## src/rtl/baud_ce_pkg.sv

```systemverilog
// Shared defaults and named divisors for the UART baud clock-enable generator.
// Ports: none (package only).
// Divisors assume a 100 MHz core clock and 16x oversampling.
package baud_ce_pkg;

  localparam int CNT_W_DEF   = 16;
  localparam int OVS_DEF     = 16;
  localparam int FRAC_W_DEF  = 4;
  localparam int DIV_RST_DEF = 651;

  // 100 MHz / (baud * 16), rounded to nearest.
  localparam int DIV_9600_100M   = 651;
  localparam int DIV_115200_100M = 54;

endpackage

```

## src/rtl/ce_prescaler.sv

```systemverilog
// Prescaler for baud_ce_gen: counts 0..D-1 and flags the wrap edge; holds the
// divisor shadow register and transfers it only at period boundaries.
// Ports: clk_i/rst_i (sync, active-high), en_i, sync_i, div_we_i, div_in_i,
//   [div_frac_i when BAUD_CE_FRAC_EN], wrap_o (combinational), div_cur_o.
// Macro BAUD_CE_FRAC_EN adds a fractional accumulator that stretches a
// period by one cycle whenever the next accumulate would carry.
module ce_prescaler
  import baud_ce_pkg::*;
#(
  parameter int CNT_W   = CNT_W_DEF,
`ifdef BAUD_CE_FRAC_EN
  parameter int FRAC_W  = FRAC_W_DEF,
`endif
  parameter int DIV_RST = DIV_RST_DEF
) (
  input  logic              clk_i,
  input  logic              rst_i,
  input  logic              en_i,
  input  logic              sync_i,
  input  logic              div_we_i,
  input  logic [CNT_W-1:0]  div_in_i,
`ifdef BAUD_CE_FRAC_EN
  input  logic [FRAC_W-1:0] div_frac_i,
`endif
  output logic              wrap_o,
  output logic [CNT_W-1:0]  div_cur_o
);

  logic [CNT_W-1:0] cnt_q, cnt_d;
  logic [CNT_W-1:0] div_cur_q, div_cur_d;
  logic [CNT_W-1:0] shadow_q, shadow_d;
  logic             pend_q, pend_d;
  logic             pend_eff;
  logic             wr_ok;
  logic             load;
  logic             wrap;
  logic             ext;
  logic [CNT_W:0]   term;

`ifdef BAUD_CE_FRAC_EN
  logic [FRAC_W-1:0] frac_sh_q, frac_sh_d;
  logic [FRAC_W-1:0] frac_cur_q, frac_cur_d;
  logic [FRAC_W-1:0] acc_q, acc_d;
  logic [FRAC_W-1:0] acc_sum;
  // The period about to end is one cycle longer if this wrap's add carries.
  assign {ext, acc_sum} = {1'b0, acc_q} + {1'b0, frac_cur_q};
`else
  assign ext = 1'b0;
`endif

  // A zero divisor would stall the prescaler, so such writes are dropped.
  assign wr_ok    = div_we_i && (div_in_i != '0);
  assign pend_eff = wr_ok || pend_q;

  // Terminal count is D-1 (+1 on a fractional stretch). Using >= keeps the
  // counter from running past terminal if a smaller divisor was loaded
  // while EN was low.
  assign term = {1'b0, div_cur_q} - {{CNT_W{1'b0}}, 1'b1} + {{CNT_W{1'b0}}, ext};
  assign wrap = en_i && !sync_i && ({1'b0, cnt_q} >= term);

  // Safe points to swap divisors: period boundary, stalled, or phase restart.
  assign load = wrap || !en_i || sync_i;

  always_comb begin
    cnt_d = cnt_q;
    if (sync_i) begin
      cnt_d = '0;
    end else if (en_i) begin
      cnt_d = wrap ? '0 : cnt_q + 1'b1;
    end
    shadow_d  = wr_ok ? div_in_i : shadow_q;
    pend_d    = pend_eff && !load;
    div_cur_d = (load && pend_eff) ? shadow_d : div_cur_q;
  end

`ifdef BAUD_CE_FRAC_EN
  always_comb begin
    frac_sh_d  = wr_ok ? div_frac_i : frac_sh_q;
    frac_cur_d = (load && pend_eff) ? frac_sh_d : frac_cur_q;
    acc_d      = acc_q;
    if (sync_i) begin
      acc_d = '0;
    end else if (wrap) begin
      acc_d = acc_sum;
    end
  end

  always_ff @(posedge clk_i) begin
    if (rst_i) begin
      frac_sh_q  <= '0;
      frac_cur_q <= '0;
      acc_q      <= '0;
    end else begin
      frac_sh_q  <= frac_sh_d;
      frac_cur_q <= frac_cur_d;
      acc_q      <= acc_d;
    end
  end
`endif

  always_ff @(posedge clk_i) begin
    if (rst_i) begin
      cnt_q     <= '0;
      div_cur_q <= CNT_W'(DIV_RST);
      shadow_q  <= CNT_W'(DIV_RST);
      pend_q    <= 1'b0;
    end else begin
      cnt_q     <= cnt_d;
      div_cur_q <= div_cur_d;
      shadow_q  <= shadow_d;
      pend_q    <= pend_d;
    end
  end

  assign wrap_o    = wrap;
  assign div_cur_o = div_cur_q;

endmodule

```

## src/rtl/baud_ce_gen.sv

```systemverilog
// UART baud clock-enable generator: oversample, mid-bit and bit-end strobes.
// Ports: CLK, RST (sync, active-high), EN, SYNC (phase restart), DIV_WE/DIV_IN
//   (divisor update), [DIV_FRAC when BAUD_CE_FRAC_EN], CE_OVS, CE_HALF, CE_BIT,
//   DIV_CUR. All strobes are registered one-cycle pulses. OVS must be even, >= 4.
module baud_ce_gen
  import baud_ce_pkg::*;
#(
  parameter int CNT_W   = CNT_W_DEF,
  parameter int OVS     = OVS_DEF,
`ifdef BAUD_CE_FRAC_EN
  parameter int FRAC_W  = FRAC_W_DEF,
`endif
  parameter int DIV_RST = DIV_RST_DEF
) (
  input  logic              CLK,
  input  logic              RST,
  input  logic              EN,
  input  logic              SYNC,
  input  logic              DIV_WE,
  input  logic [CNT_W-1:0]  DIV_IN,
`ifdef BAUD_CE_FRAC_EN
  input  logic [FRAC_W-1:0] DIV_FRAC,
`endif
  output logic              CE_OVS,
  output logic              CE_HALF,
  output logic              CE_BIT,
  output logic [CNT_W-1:0]  DIV_CUR
);

  localparam int              PH_W    = $clog2(OVS);
  localparam logic [PH_W-1:0] PH_LAST = PH_W'(OVS - 1);
  localparam logic [PH_W-1:0] PH_HALF = PH_W'(OVS / 2 - 1);

  logic            wrap;
  logic [PH_W-1:0] phase_q, phase_d;
  logic            ce_ovs_q, ce_ovs_d;
  logic            ce_half_q, ce_half_d;
  logic            ce_bit_q, ce_bit_d;

  ce_prescaler #(
    .CNT_W   (CNT_W),
`ifdef BAUD_CE_FRAC_EN
    .FRAC_W  (FRAC_W),
`endif
    .DIV_RST (DIV_RST)
  ) u_prescaler (
    .clk_i      (CLK),
    .rst_i      (RST),
    .en_i       (EN),
    .sync_i     (SYNC),
    .div_we_i   (DIV_WE),
    .div_in_i   (DIV_IN),
`ifdef BAUD_CE_FRAC_EN
    .div_frac_i (DIV_FRAC),
`endif
    .wrap_o     (wrap),
    .div_cur_o  (DIV_CUR)
  );

  // wrap is already suppressed by SYNC and EN=0, so strobes fall to 0 there.
  always_comb begin
    phase_d   = phase_q;
    ce_ovs_d  = wrap;
    ce_half_d = wrap && (phase_q == PH_HALF);
    ce_bit_d  = wrap && (phase_q == PH_LAST);
    if (SYNC) begin
      phase_d = '0;
    end else if (wrap) begin
      phase_d = (phase_q == PH_LAST) ? '0 : phase_q + 1'b1;
    end
  end

  always_ff @(posedge CLK) begin
    if (RST) begin
      phase_q   <= '0;
      ce_ovs_q  <= 1'b0;
      ce_half_q <= 1'b0;
      ce_bit_q  <= 1'b0;
    end else begin
      phase_q   <= phase_d;
      ce_ovs_q  <= ce_ovs_d;
      ce_half_q <= ce_half_d;
      ce_bit_q  <= ce_bit_d;
    end
  end

  assign CE_OVS  = ce_ovs_q;
  assign CE_HALF = ce_half_q;
  assign CE_BIT  = ce_bit_q;

endmodule

```

## config.mk

```make
export PLATFORM = asap7
export DESIGN_NAME = baud_ce_gen
export DESIGN_NICKNAME = d
export VERILOG_FILES = /design/src/rtl/baud_ce_pkg.sv /design/src/rtl/ce_prescaler.sv /design/src/rtl/baud_ce_gen.sv
export SDC_FILE = /design/constraint.sdc
export NUM_CORES = 1
export LEC_CHECK = 0
export BUFFER_PORTS_ARGS = -buffer_cell BUFx2_ASAP7_75t_R
export CAP_MARGIN = 10
export CORE_MARGIN = 2
export CORE_UTILIZATION = 43
export CORNER = TC
export DETAILED_ROUTE_END_ITERATION = 12
export PLACE_DENSITY = 0.71
export SLEW_MARGIN = 25
export SYNTH_ARGS = -nofsm -noshare
export SYNTH_HDL_FRONTEND = slang
export SYNTH_SLANG_ARGS = --single-unit
```

## constraint.sdc

```tcl
# times in ps, capacitances in fF
create_clock -name CLK -period 520 [get_ports CLK]
set_input_delay 0 -clock CLK [delete_from_list [all_inputs] [get_ports CLK]]
set_output_delay 0 -clock CLK [all_outputs]
set_load 10 [all_outputs]
```

==> results by group, run 1 <==
Worst setup path
  – Slowest stage delay, CP: 81 ps
  – Worst flop-to-flop path startpoint: u_prescaler.div_cur_o[1]$_SDFFE_PP1P_
  – Arrival time at the worst endpoint: 518 ps
  – Start-to-end type of the worst setup path: reg2reg
  – Worst flop-to-flop path endpoint: u_prescaler.div_cur_o[11]$_SDFFE_PP0P_
  – Crit path max fanout: 17
  – Critical-path cell list: AND4x2, AND4x2, NAND3x1, AND4x1, OA211x2, AO221x2, AO211x2, NAND2x1, OA211x2
  – Required time of the worst setup path: 570 ps
  – Reg2Reg Setup Slack: 51 ps
  – Slowest stage cell on the critical path: DFFHQNx1_ASAP7_75t_R
  – Path depth of the worst reg2reg path: 9
  – Worst Setup Start Kind: flop
  – Critical path endpoint category: flop

Run
  – Count of maximum capacitance violations: 0

Global route
  – Number of global-route vias before repair: 3313
  – Pin count of the biggest net entering global routing: 32
  – Wire length of the first global-routing pass: 1500 um
  – Global-route congestion overflow total: 0
  – Overall track demand over capacity in global routing: 5.24%

Detailed routing
  – Uppermost metal layer occupied by signal nets: M5
  – Final WL: 921 um
  – Wire length on M2: 354 um
  – Total number of vias: 3568
  – Count of routing violations after the opening detailed-route iteration: 136
  – DRC Markers: 0
  – Remaining number of nets flagged by the antenna check after routing: 0
  – DR WL M4: 72 um
  – Drt via density: 6.71
  – DR pass1 iterations: 4
  – Sum of M3 wire segment lengths after detailed routing: 469 um
  – Detail-routed net length per standard cell: 1.73 um

Pwr
  – Peak VDD IR: 1760 uV
  – Net switching component of the power: 0.0832 mW
  – Power density of the placed cells: 4670 nW/um^2
  – Net switching share of the total power: 32.1%
  – Sequential power share: 53.2%
  – Int Pwr: 0.176 mW
  – Proportion of power drawn by the clock network: 22.9%
  – Leakage dissipation: 49.4 nW
  – Comb pwr share: 24.0%

Yosys
  – Area fraction of the dominant cell type after synthesis: 34.9%
  – Biggest area consumer among synthesized cells: DFFHQNx1_ASAP7_75t_R
  – FFs w/ async S/R, synth: 0%
  – Syn Inst Count: 362
  – Combined area of all synthesized cells: 46.8 sq um
  – Proportion of synthesized chip area in sequential cells: 34.9%
  – Leading register cell type out of synthesis: DFFHQNx1_ASAP7_75t_R
  – Area contributors post-synth: DFFHQNx1_ASAP7_75t_R (35%), AO21x1_ASAP7_75t_R (7.5%), AND2x2_ASAP7_75t_R (5.0%), XNOR2x2_ASAP7_75t_R (4.5%), NOR2x1_ASAP7_75t_R (3.9%)
  – Yosys Warn Count: 1
  – Total nets after synthesis: 383
  – Synth cell types: 40
  – Avg Cell Area, Syn: 0.129 sq um
  – Post-synthesis register bit count: 56

Hold path
  – Worst hold path depth: 5
  – Worst min-delay path endpoint: u_prescaler.shadow_q[5]$_SDFF_PP0_
  – Min-Delay Startpoint: DIV_IN[5]
  – Worst hold-check path type: in2reg

Placed design
  – Placed Instance Area: 50.0 sq um
  – Worst setup slack after placement: 61.3 ps
  – Sum of net half-perimeters after detailed placement: 678 um
  – Total of buffers placed on input and output ports: 39
  – Placer's final routability congestion estimate: 0.603

Clock network
  – Level count of the clock H-tree: 2
  – Clock network latency to the later pin of the worst-skew pair: 63 ps
  – Cts repair resizes: 0
  – Number of clock buffers inserted by TritonCTS: 5
  – Clock tree from TritonCTS: built
  – Number of sinks driven by the clock tree: 56
  – Clock slew at reported path FFs: 56 ps
  – Clk Tree Root Cell: BUFx2_ASAP7_75t_R
  – Max Root-Sink Buffers: 2

Cells and area
  – Fin area: 55.5 sq um
  – Synthesis-to-finish area growth: 18.6%
  – Commonest cells after routing, fill and taps aside: BUFx2_ASAP7_75t_R (109), DFFHQNx1_ASAP7_75t_R (56), AO21x1_ASAP7_75t_R (40)
  – Most common library cell in the layout ignoring fill and taps: BUFx2_ASAP7_75t_R
  – Ratio of cells with drive above 1 in the final layout: 44.3%
  – Number of antenna cells inserted: 0
  – Count of nets after finishing: 476

Run status
  – Result of the run: complete, no violations

Timing
  – Peak clock frequency supported by timing: 2.13 GHz
  – Fin Clk Skew: 7.49 ps
  – Slew at the pin closest to its max-slew limit: 221 ps
  – Minimum period implied by the final worst setup slack: 469 ps
  – Setup TNS: 0 ps
  – RSZ-0062 raised after global routing: false
  – Rel. slew slack: 31.0%
  – Least setup slack across all paths after layout: 51.2 ps
  – Final hold vios: 0
  – Final setup viols: 0
  – Worst hold slack: 4.94 ps
  – Number of max-slew violations in the final report: 0
  – Period utilisation layout: 90.2%

Floorplanning
  – Cell row count: 38
  – Effective utilization at floorplan: 44.0%
  – Core ar.: 106 sq um
  – Die height: 14.4 um
  – Overall die area: 208 sq um
  – Die boundary width: 14.4 um
  – Top Ports: 40
[per-stage QoR]
step	utilization, %	power [mW]	cells
2_1_floorplan	-	0.189	362
3_3_place_gp	47.0	0.197	460
3_5_place_dp	47.0	0.197	460
4_1_cts	52.1	0.260	531
5_1_grt	52.2	0.267	532
6_report	52.2	0.259	532
[cells by family after synthesis]
family	count (synthesis)	share of synthesized area (%)
AOI/OAI and AO/OA	94	21.9
and+or+nand+nor	138	28.5
buffers and inverters	53	7.57
adders and majority gates	3	0.842
xor gates and xnor gates	18	6.23
DFF	56	34.9
[Yosys cell counts (2+ instances only)]
cell type	n
DFFHQNx1_ASAP7_75t_R	56
AO21x1_ASAP7_75t_R	40
INVx1_ASAP7_75t_R	32
AND2x2_ASAP7_75t_R	27
NOR2x1_ASAP7_75t_R	21
AND3x1_ASAP7_75t_R	17
NAND2x1_ASAP7_75t_R	17
OR3x1_ASAP7_75t_R	15
OA211x2_ASAP7_75t_R	14
OAI21x1_ASAP7_75t_R	14
XNOR2x2_ASAP7_75t_R	13
AND4x1_ASAP7_75t_R	8
OA21x2_ASAP7_75t_R	8
OR4x1_ASAP7_75t_R	8
BUFx6f_ASAP7_75t_R	7
AND4x2_ASAP7_75t_R	6
AND5x1_ASAP7_75t_R	6
BUFx2_ASAP7_75t_R	5
AOI21x1_ASAP7_75t_R	4
BUFx3_ASAP7_75t_R	4
AND3x4_ASAP7_75t_R	3
INVx2_ASAP7_75t_R	3
MAJx2_ASAP7_75t_R	3
OR2x2_ASAP7_75t_R	3
OR5x1_ASAP7_75t_R	3
XOR2x2_ASAP7_75t_R	3
AO221x1_ASAP7_75t_R	2
AO22x1_ASAP7_75t_R	2
AOI22x1_ASAP7_75t_R	2
BUFx4f_ASAP7_75t_R	2
NAND3x1_ASAP7_75t_R	2
OA222x2_ASAP7_75t_R	2
OA22x2_ASAP7_75t_R	2
XNOR2x1_ASAP7_75t_R	2
[flip-flops by register name, summed over array words and instances, names as in the netlist]
name                   cells
u_prescaler.shadow_q      16
u_prescaler.pend_q         1
CE_OVS                     1
CE_BIT                     1
CE_HALF                    1
u_prescaler.cnt_q         16
u_prescaler.div_cur_o     16
phase_q                    4
[layer usage]
| metal | vias to the layer above | GRT usage, % |
|---|---|---|
| M7 | - | 0 |
| M6 | 0 | 0 |
| M5 | 0 | 1.38 |
| M4 | 30 | 1.55 |
| M3 | 187 | 11.3 |
| M2 | 1894 | 11.0 |
| M1 | 1457 | - |
[layout make-up]
type | instances | area [sq um]
clock buffers | 6 | 0.437
multi-input cells | 253 | 26.9
clock inverters | 2 | 0.437
fillers | 525 | 50.9
well taps | 76 | 2.22
flip-flops and latches | 56 | 16.3
inverters | 35 | 1.57
repair buffers | 104 | 7.60
[worst max-delay path: cells and delay by family, from the launching register on]
kind | cells | cell delay, ps
AO/OA/AOI/OAI | 4 | 173
flip-flops | 1 | 81
AND/OR/NAND/NOR | 5 | 198
[how the worst max path moves through the flow]
stage	slack [ps]	endpoint	start
after floorplan	96	u_prescaler.cnt_q[10]$_SDFFE_PP0P_	u_prescaler.div_cur_o[1]$_SDFFE_PP1P_
after global placement	67	u_prescaler.div_cur_o[2]$_SDFFE_PP0P_	u_prescaler.div_cur_o[1]$_SDFFE_PP1P_
after detailed placement	61	u_prescaler.div_cur_o[2]$_SDFFE_PP0P_	u_prescaler.div_cur_o[1]$_SDFFE_PP1P_
after CTS	55	u_prescaler.div_cur_o[11]$_SDFFE_PP0P_	u_prescaler.div_cur_o[1]$_SDFFE_PP1P_
after global routing	39	u_prescaler.div_cur_o[10]$_SDFFE_PP0P_	u_prescaler.div_cur_o[1]$_SDFFE_PP1P_
final	51	u_prescaler.div_cur_o[11]$_SDFFE_PP0P_	u_prescaler.div_cur_o[1]$_SDFFE_PP1P_
[power groups by stage]
| stage | Sequential [mW] | Combinational (mW) | Clock [mW] |
|---|---|---|---|
| 6_report | 0.138 | 0.0621 | 0.0593 |
| 5_1_grt | 0.138 | 0.0649 | 0.0642 |
| 4_1_cts | 0.138 | 0.0619 | 0.0603 |
| 3_5_place_dp | 0.143 | 0.0534 | 0 |
| 3_3_place_gp | 0.143 | 0.0532 | 0 |
| 2_1_floorplan | 0.142 | 0.0474 | 0 |
[timing repair]
| action | CTS | global route |
|---|---|---|
| hold buffers | 63 | 1 |
| endpoints found under the hold margin | 41 | 1 |
| setup buffers | 0 | 0 |
No activity file was read; power rests on OpenSTA's default activity.
==> run 2, diff against run 1 <==
--- a/config.mk
+++ b/config.mk
@@ -15,4 +15,6 @@
 export SLEW_MARGIN = 25
 export SYNTH_ARGS = -nofsm -noshare
 export SYNTH_HDL_FRONTEND = slang
+export SYNTH_HIERARCHICAL = 1
+export SYNTH_MINIMUM_KEEP_SIZE = 0
 export SYNTH_SLANG_ARGS = --single-unit
==> results by group, run 2 <==
Timing
  – Fin Clk Skew: 7.61 ps
  – Rel. slew slack: 52.2%
  – Minimum period implied by the final worst setup slack: 469 ps
  – Number of max-slew violations in the final report: 0
  – Period utilisation layout: 90.3%
  – RSZ-0062 raised after global routing: false
  – Setup TNS: 0 ps
  – Final hold vios: 0
  – Final setup viols: 0
  – Peak clock frequency supported by timing: 2.13 GHz
  – Slew at the pin closest to its max-slew limit: 153 ps

Cells and area
  – Synthesis-to-finish area growth: 16.9%
  – Ratio of cells with drive above 1 in the final layout: 41.1%
  – Most common library cell in the layout ignoring fill and taps: BUFx2_ASAP7_75t_R
  – Count of nets after finishing: 473
  – Commonest cells after routing, fill and taps aside: BUFx2_ASAP7_75t_R (100), DFFHQNx1_ASAP7_75t_R (56), INVx1_ASAP7_75t_R (36)
  – Post-route insts no fill: 529
  – Multi-input logic area: 28.5 sq um
  – Area used by sequential logic in the layout: 16.3 sq um
  – Number of antenna cells inserted: 0
  – Fillcell total: 530

Hold path
  – Worst hold-check path type: in2reg
  – Worst hold path depth: 6

Detailed routing
  – Detail-routed net length per standard cell: 1.84 um
  – Remaining number of nets flagged by the antenna check after routing: 0
  – DR pass1 iterations: 4
  – Final WL: 975 um
  – Drt via density: 6.87
  – DRC Markers: 0
  – Count of routing violations after the opening detailed-route iteration: 101
  – Total number of vias: 3632

Run status
  – Result of the run: complete, no violations

Worst setup path
  – CP delay by family, top: compound AO/OA/AOI/OAI gates
  – Arrival time at the worst endpoint: 517 ps
  – Required time of the worst setup path: 568 ps
  – Critical-path cell list: AND4x2, AND3x1, XNOR2x2, OA221x2, AO21x1, AOI22x1, OA21x2, OA211x2, AND3x1
  – Worst path bufs/invs: 0
  – Reg2Reg Setup Slack: 51 ps
  – Slowest stage delay, CP: 82 ps
  – Start-to-end type of the worst setup path: reg2reg
  – Crit path max fanout: 16
  – Slowest stage cell on the critical path: DFFHQNx1_ASAP7_75t_R
  – Worst Setup Start Kind: flop
  – Most common cell on crit path: AND3x1_ASAP7_75t_R
  – Crit. path cell count: 9
  – Path depth of the worst reg2reg path: 9
  – Critical path endpoint category: flop

Yosys
  – Area contributors post-synth: DFFHQNx1_ASAP7_75t_R (34%), AND3x1_ASAP7_75t_R (5.2%), NAND2x1_ASAP7_75t_R (4.5%), AO21x1_ASAP7_75t_R (4.3%), AND2x2_ASAP7_75t_R (3.8%)
  – Total nets after synthesis: 389
  – Synth cell types: 41
  – Post-synthesis register bit count: 56
  – Avg Cell Area, Syn: 0.132 sq um
  – Most numerous cell types in the synthesized netlist: DFFHQNx1_ASAP7_75t_R (56), INVx1_ASAP7_75t_R (36), AND3x1_ASAP7_75t_R (29), NAND2x1_ASAP7_75t_R (25), AO21x1_ASAP7_75t_R (24)
  – Leading register cell type out of synthesis: DFFHQNx1_ASAP7_75t_R
  – FFs w/ async S/R, synth: 0%
  – Most frequent cell after synthesis: DFFHQNx1_ASAP7_75t_R
  – Biggest area consumer among synthesized cells: DFFHQNx1_ASAP7_75t_R
  – Syn Inst Count: 368
  – Combined area of all synthesized cells: 48.5 sq um
  – Area fraction of the dominant cell type after synthesis: 33.7%
  – Yosys Warn Count: 33
  – Proportion of synthesized chip area in sequential cells: 33.7%

Pwr
  – Power density of the placed cells: 4370 nW/um^2
  – Peak VDD IR: 1490 uV
  – Leakage dissipation: 51.1 nW

Clock network
  – Clock slew at reported path FFs: 56 ps
  – Cts repair resizes: 0
  – Max Root-Sink Buffers: 2
  – Clk Tree Root Cell: BUFx2_ASAP7_75t_R
  – Number of clock buffers inserted by TritonCTS: 5
  – Clock network latency to the later pin of the worst-skew pair: 63 ps
  – Level count of the clock H-tree: 2
  – Number of sinks driven by the clock tree: 56
  – Clock tree from TritonCTS: built

Floorplanning
  – Cell row count: 38
  – Die boundary width: 14.6 um
  – Top Ports: 40
  – Die height: 14.6 um
  – Core ar.: 108 sq um
  – Effective utilization at floorplan: 44.9%
  – Overall die area: 214 sq um

Placed design
  – Placer's final routability congestion estimate: 0.560
  – Sum of net half-perimeters after detailed placement: 720 um
  – Total of buffers placed on input and output ports: 39
  – # placed instances: 466

Global route
  – Pin count of the biggest net entering global routing: 21
  – Global-route congestion overflow total: 0
  – Number of global-route vias before repair: 3402
  – Wire length of the first global-routing pass: 1590 um
  – Overall track demand over capacity in global routing: 5.51%

Run
  – Count of maximum capacitance violations: 0
[run 2: cell types whose count changed after synthesis, sizes merged, moves of 5 or more]
cell	before	now
AND3	20	37
AO21	40	25
AO221	3	11
NAND2	17	25
OAI21	14	7
AOI221	0	6
OA211	14	8
AND4	14	9
[run 2: final timing paths]
path,from,to
max,u_prescaler/div_cur_o[0]$_SDFFE_PP1P_,u_prescaler/cnt_q[0]$_SDFFE_PP0P_
min,DIV_IN[3],u_prescaler/shadow_q[3]$_SDFF_PP1_
max reg2reg,u_prescaler/div_cur_o[0]$_SDFFE_PP1P_,u_prescaler/cnt_q[0]$_SDFFE_PP0P_
min reg2reg,u_prescaler/shadow_q[9]$_SDFF_PP1_,u_prescaler/shadow_q[9]$_SDFF_PP1_
[run 2: power breakdown]
| group | internal [mW] | switching (mW) | total [mW] |
|---|---|---|---|
| Clock | 0.0149 | 0.0446 | 0.0594 |
| Combinational | 0.0229 | 0.0287 | 0.0516 |
| Sequential | 0.132 | 0.00449 | 0.136 |
[run 2: layer usage]
metal | wire length (um) | track usage, %
M4 | 74 | 1.79
M6 | 0 | 0
M5 | 21 | 1.11
M3 | 489 | 11.5
M2 | 390 | 12.2
M7 | 0 | 0
[run 2: cell type report]
cell class / count / area share [%]
clock buffer: 6 / 0.772
clock inverter: 2 / 0.772
inverter: 37 / 2.91
multi-input combinational: 255 / 50.3
sequential: 56 / 28.8
tap: 76 / 3.91
timing repair buffer: 97 / 12.6
[run 2: logic make-up (layout without fill, tap and decap cells)]
group | Yosys count | in the layout | synth area share (%)
xor+xnor | 15 | 15 | 5.02
fa+ha+maj | 4 | 4 | 1.08
compound gates | 83 | 83 | 20.9
flops | 56 | 56 | 33.7
buf+inv | 57 | 142 | 7.55
simple gates | 153 | 153 | 31.7
[run 2: worst register-to-register path, stage delays in order (launching register included)]
cell and delay [ps]:
DFFHQNx1_ASAP7_75t_R 82, AND4x2_ASAP7_75t_R 70, AND3x1_ASAP7_75t_R 42, XNOR2x2_ASAP7_75t_R 44
OA221x2_ASAP7_75t_R 43, AO21x1_ASAP7_75t_R 24, AOI22x1_ASAP7_75t_R 20, OA21x2_ASAP7_75t_R 31
OA211x2_ASAP7_75t_R 60, AND3x1_ASAP7_75t_R 42
[run 2: repair_timing]
| action | in CTS | in global routing |
|---|---|---|
| setup buffers | 0 | 0 |
| hold endpoints to repair | 43 | 1 |
| hold buffers | 54 | 1 |
[run 2: per-stage QoR]
step | instance area (sq um) | setup WS (ps) | utilization, % | hold slack, ps | total power [mW]
after floorplan | 48.5 | 38.0 | - | 13.9 | 0.179
after global placement | 51.8 | 66.9 | 47.9 | 36.4 | 0.186
after detailed placement | 51.8 | 61.2 | 47.9 | 37.5 | 0.186
after CTS | 56.6 | 52.2 | 52.4 | 1.54 | 0.248
after global routing | 56.7 | 38.8 | 52.4 | 0.200 | 0.254
final | 56.7 | 50.6 | 52.4 | 2.93 | 0.247
==> run 3, diff against run 2 <==
--- a/config.mk
+++ b/config.mk
@@ -5,13 +5,13 @@
 export SDC_FILE = /design/constraint.sdc
 export NUM_CORES = 1
 export LEC_CHECK = 0
-export BUFFER_PORTS_ARGS = -buffer_cell BUFx2_ASAP7_75t_R
 export CAP_MARGIN = 10
 export CORE_MARGIN = 2
 export CORE_UTILIZATION = 43
 export CORNER = TC
 export DETAILED_ROUTE_END_ITERATION = 12
-export PLACE_DENSITY = 0.71
+export DONT_BUFFER_PORTS = 1
+export PLACE_DENSITY = 0.68
 export SLEW_MARGIN = 25
 export SYNTH_ARGS = -nofsm -noshare
 export SYNTH_HDL_FRONTEND = slang
==> results by group, run 3 (synthesis gave the netlist of run 2 again) <==
Cells and area
  – Most common library cell in the layout ignoring fill and taps: BUFx2_ASAP7_75t_R
  – Count of nets after finishing: 474
  – Synthesis-to-finish area growth: 17.2%
  – Commonest cells after routing, fill and taps aside: BUFx2_ASAP7_75t_R (88), DFFHQNx1_ASAP7_75t_R (56), INVx1_ASAP7_75t_R (36)
  – Fin area: 56.8 sq um
  – Ratio of cells with drive above 1 in the final layout: 41.2%
  – Number of antenna cells inserted: 0

Timing
  – Peak clock frequency supported by timing: 2.04 GHz
  – Minimum period implied by the final worst setup slack: 491 ps
  – Setup TNS: 0 ps
  – Final setup viols: 0
  – Period utilisation layout: 94.4%
  – Rel. slew slack: 53.2%
  – Final hold vios: 0
  – Fin Clk Skew: 7.30 ps
  – RSZ-0062 raised after global routing: false
  – Number of max-slew violations in the final report: 0
  – Slew at the pin closest to its max-slew limit: 150 ps

Worst setup path
  – Arrival time at the worst endpoint: 541 ps
  – Worst Setup Start Kind: flop
  – Slowest stage delay, CP: 82 ps
  – Crit path max fanout: 16
  – Required time of the worst setup path: 570 ps
  – Slowest stage cell on the critical path: DFFHQNx1_ASAP7_75t_R
  – Path depth of the worst reg2reg path: 9
  – Critical path endpoint category: flop
  – Start-to-end type of the worst setup path: reg2reg
  – Critical-path cell list: AND4x2, AND3x1, XNOR2x2, OA221x2, AO21x1, AOI22x1, OA21x2, OA211x2, AND3x4

Clock network
  – Level count of the clock H-tree: 2
  – Clk Tree Root Cell: BUFx2_ASAP7_75t_R
  – Clock tree from TritonCTS: built
  – Clock network latency to the later pin of the worst-skew pair: 63 ps
  – Max Root-Sink Buffers: 2
  – Clock slew at reported path FFs: 53 ps
  – Number of sinks driven by the clock tree: 56
  – Number of clock buffers inserted by TritonCTS: 5

Pwr
  – Sequential power share: 53.6%
  – Int Pwr: 0.177 mW
  – Proportion of power drawn by the clock network: 25.6%
  – Comb pwr share: 20.8%
  – Leakage dissipation: 52.4 nW
  – Net switching share of the total power: 30.4%
  – Net switching component of the power: 0.0771 mW
  – Power density of the placed cells: 4470 nW/um^2
  – Peak VDD IR: 1660 uV

Hold path
  – Worst hold path depth: 5
  – Worst hold-check path type: in2reg

Placed design
  – Placed Instance Area: 50.0 sq um
  – Total of buffers placed on input and output ports: 0
  – Placer's final routability congestion estimate: 0.564
  – Sum of net half-perimeters after detailed placement: 688 um

Detailed routing
  – Total number of vias: 3614
  – Remaining number of nets flagged by the antenna check after routing: 0
  – Count of routing violations after the opening detailed-route iteration: 121
  – DR pass1 iterations: 4
  – Final WL: 957 um
  – DRC Markers: 0
  – Drt via density: 6.82
  – Detail-routed net length per standard cell: 1.81 um

Global route
  – Wire length of the first global-routing pass: 1550 um
  – Overall track demand over capacity in global routing: 5.45%
  – Pin count of the biggest net entering global routing: 21
  – Number of global-route vias before repair: 3318
  – Global-route congestion overflow total: 0

Floorplanning
  – Overall die area: 214 sq um
  – Effective utilization at floorplan: 44.9%
  – Die boundary width: 14.6 um
  – Top Ports: 40
  – Cell row count: 38
  – Core ar.: 108 sq um
  – Die height: 14.6 um

Run status
  – Result of the run: complete, no violations

Run
  – Count of maximum capacitance violations: 0
## run 3: layout make-up
class,instances,area (sq um)
fill,515,51.2
clock buffer,6,0.569
sequential,56,16.3
multi-input combinational,255,28.5
inverter,37,1.65
clock inverter,2,0.219
tap,76,2.22
timing repair buffer,98,7.36
## run 3: what timing repair did
action                    CTS  global route
hold endpoints to repair   46             1
resized for setup           0             0
setup buffers               0             0
hold buffers               82             1
## run 3: path summary, 6_finish.rpt
kind                                              start                            endpoint  slack [ps]
setup / recovery  u_prescaler/div_cur_o[0]$_SDFFE_PP1P_  u_prescaler/cnt_q[12]$_SDFFE_PP0P_          29
hold / removal                                       EN   u_prescaler/cnt_q[0]$_SDFFE_PP0P_           3
setup reg to reg  u_prescaler/div_cur_o[0]$_SDFFE_PP1P_  u_prescaler/cnt_q[12]$_SDFFE_PP0P_          29
hold reg to reg           u_prescaler/pend_q$_SDFF_PP0_       u_prescaler/pend_q$_SDFF_PP0_          66
## run 3: power by group through the flow
stage	registers (mW)	logic [mW]	clock network, mW
after CTS	0.136	0.0523	0.0657
after detailed placement	0.142	0.0407	0
after global placement	0.142	0.0406	0
after floorplan	0.141	0.0375	0
final	0.136	0.0527	0.0649
after global routing	0.137	0.0549	0.0693
## run 3: per-layer routing
| metal | global-route usage (%) | wire (um) |
|---|---|---|
| M7 | 0 | 0 |
| M5 | 1.64 | 36 |
| M4 | 2.43 | 88 |
| M3 | 10.5 | 454 |
| M6 | 0 | 0 |
| M2 | 12.0 | 377 |
## run 3: through the flow
step	utilization [%]	std cells	power (mW)	hold slack (ps)	setup slack, ps
3_5_place_dp	46.3	439	0.183	15.6	42.8
6_report	52.6	530	0.254	3.01	29.3
2_1_floorplan	-	368	0.179	13.9	38.0
5_1_grt	52.6	530	0.261	2.71	17.8
3_3_place_gp	46.3	439	0.182	14.9	48.8
4_1_cts	52.5	529	0.254	0.374	35.7
## run 3: critical path: cells and delay by family, from the launching register on
kind | cells | cell delay [ps]
AO/OA/AOI/OAI | 5 | 190
XOR/XNOR | 1 | 44
AND/OR/NAND/NOR | 3 | 150
flip-flops | 1 | 82
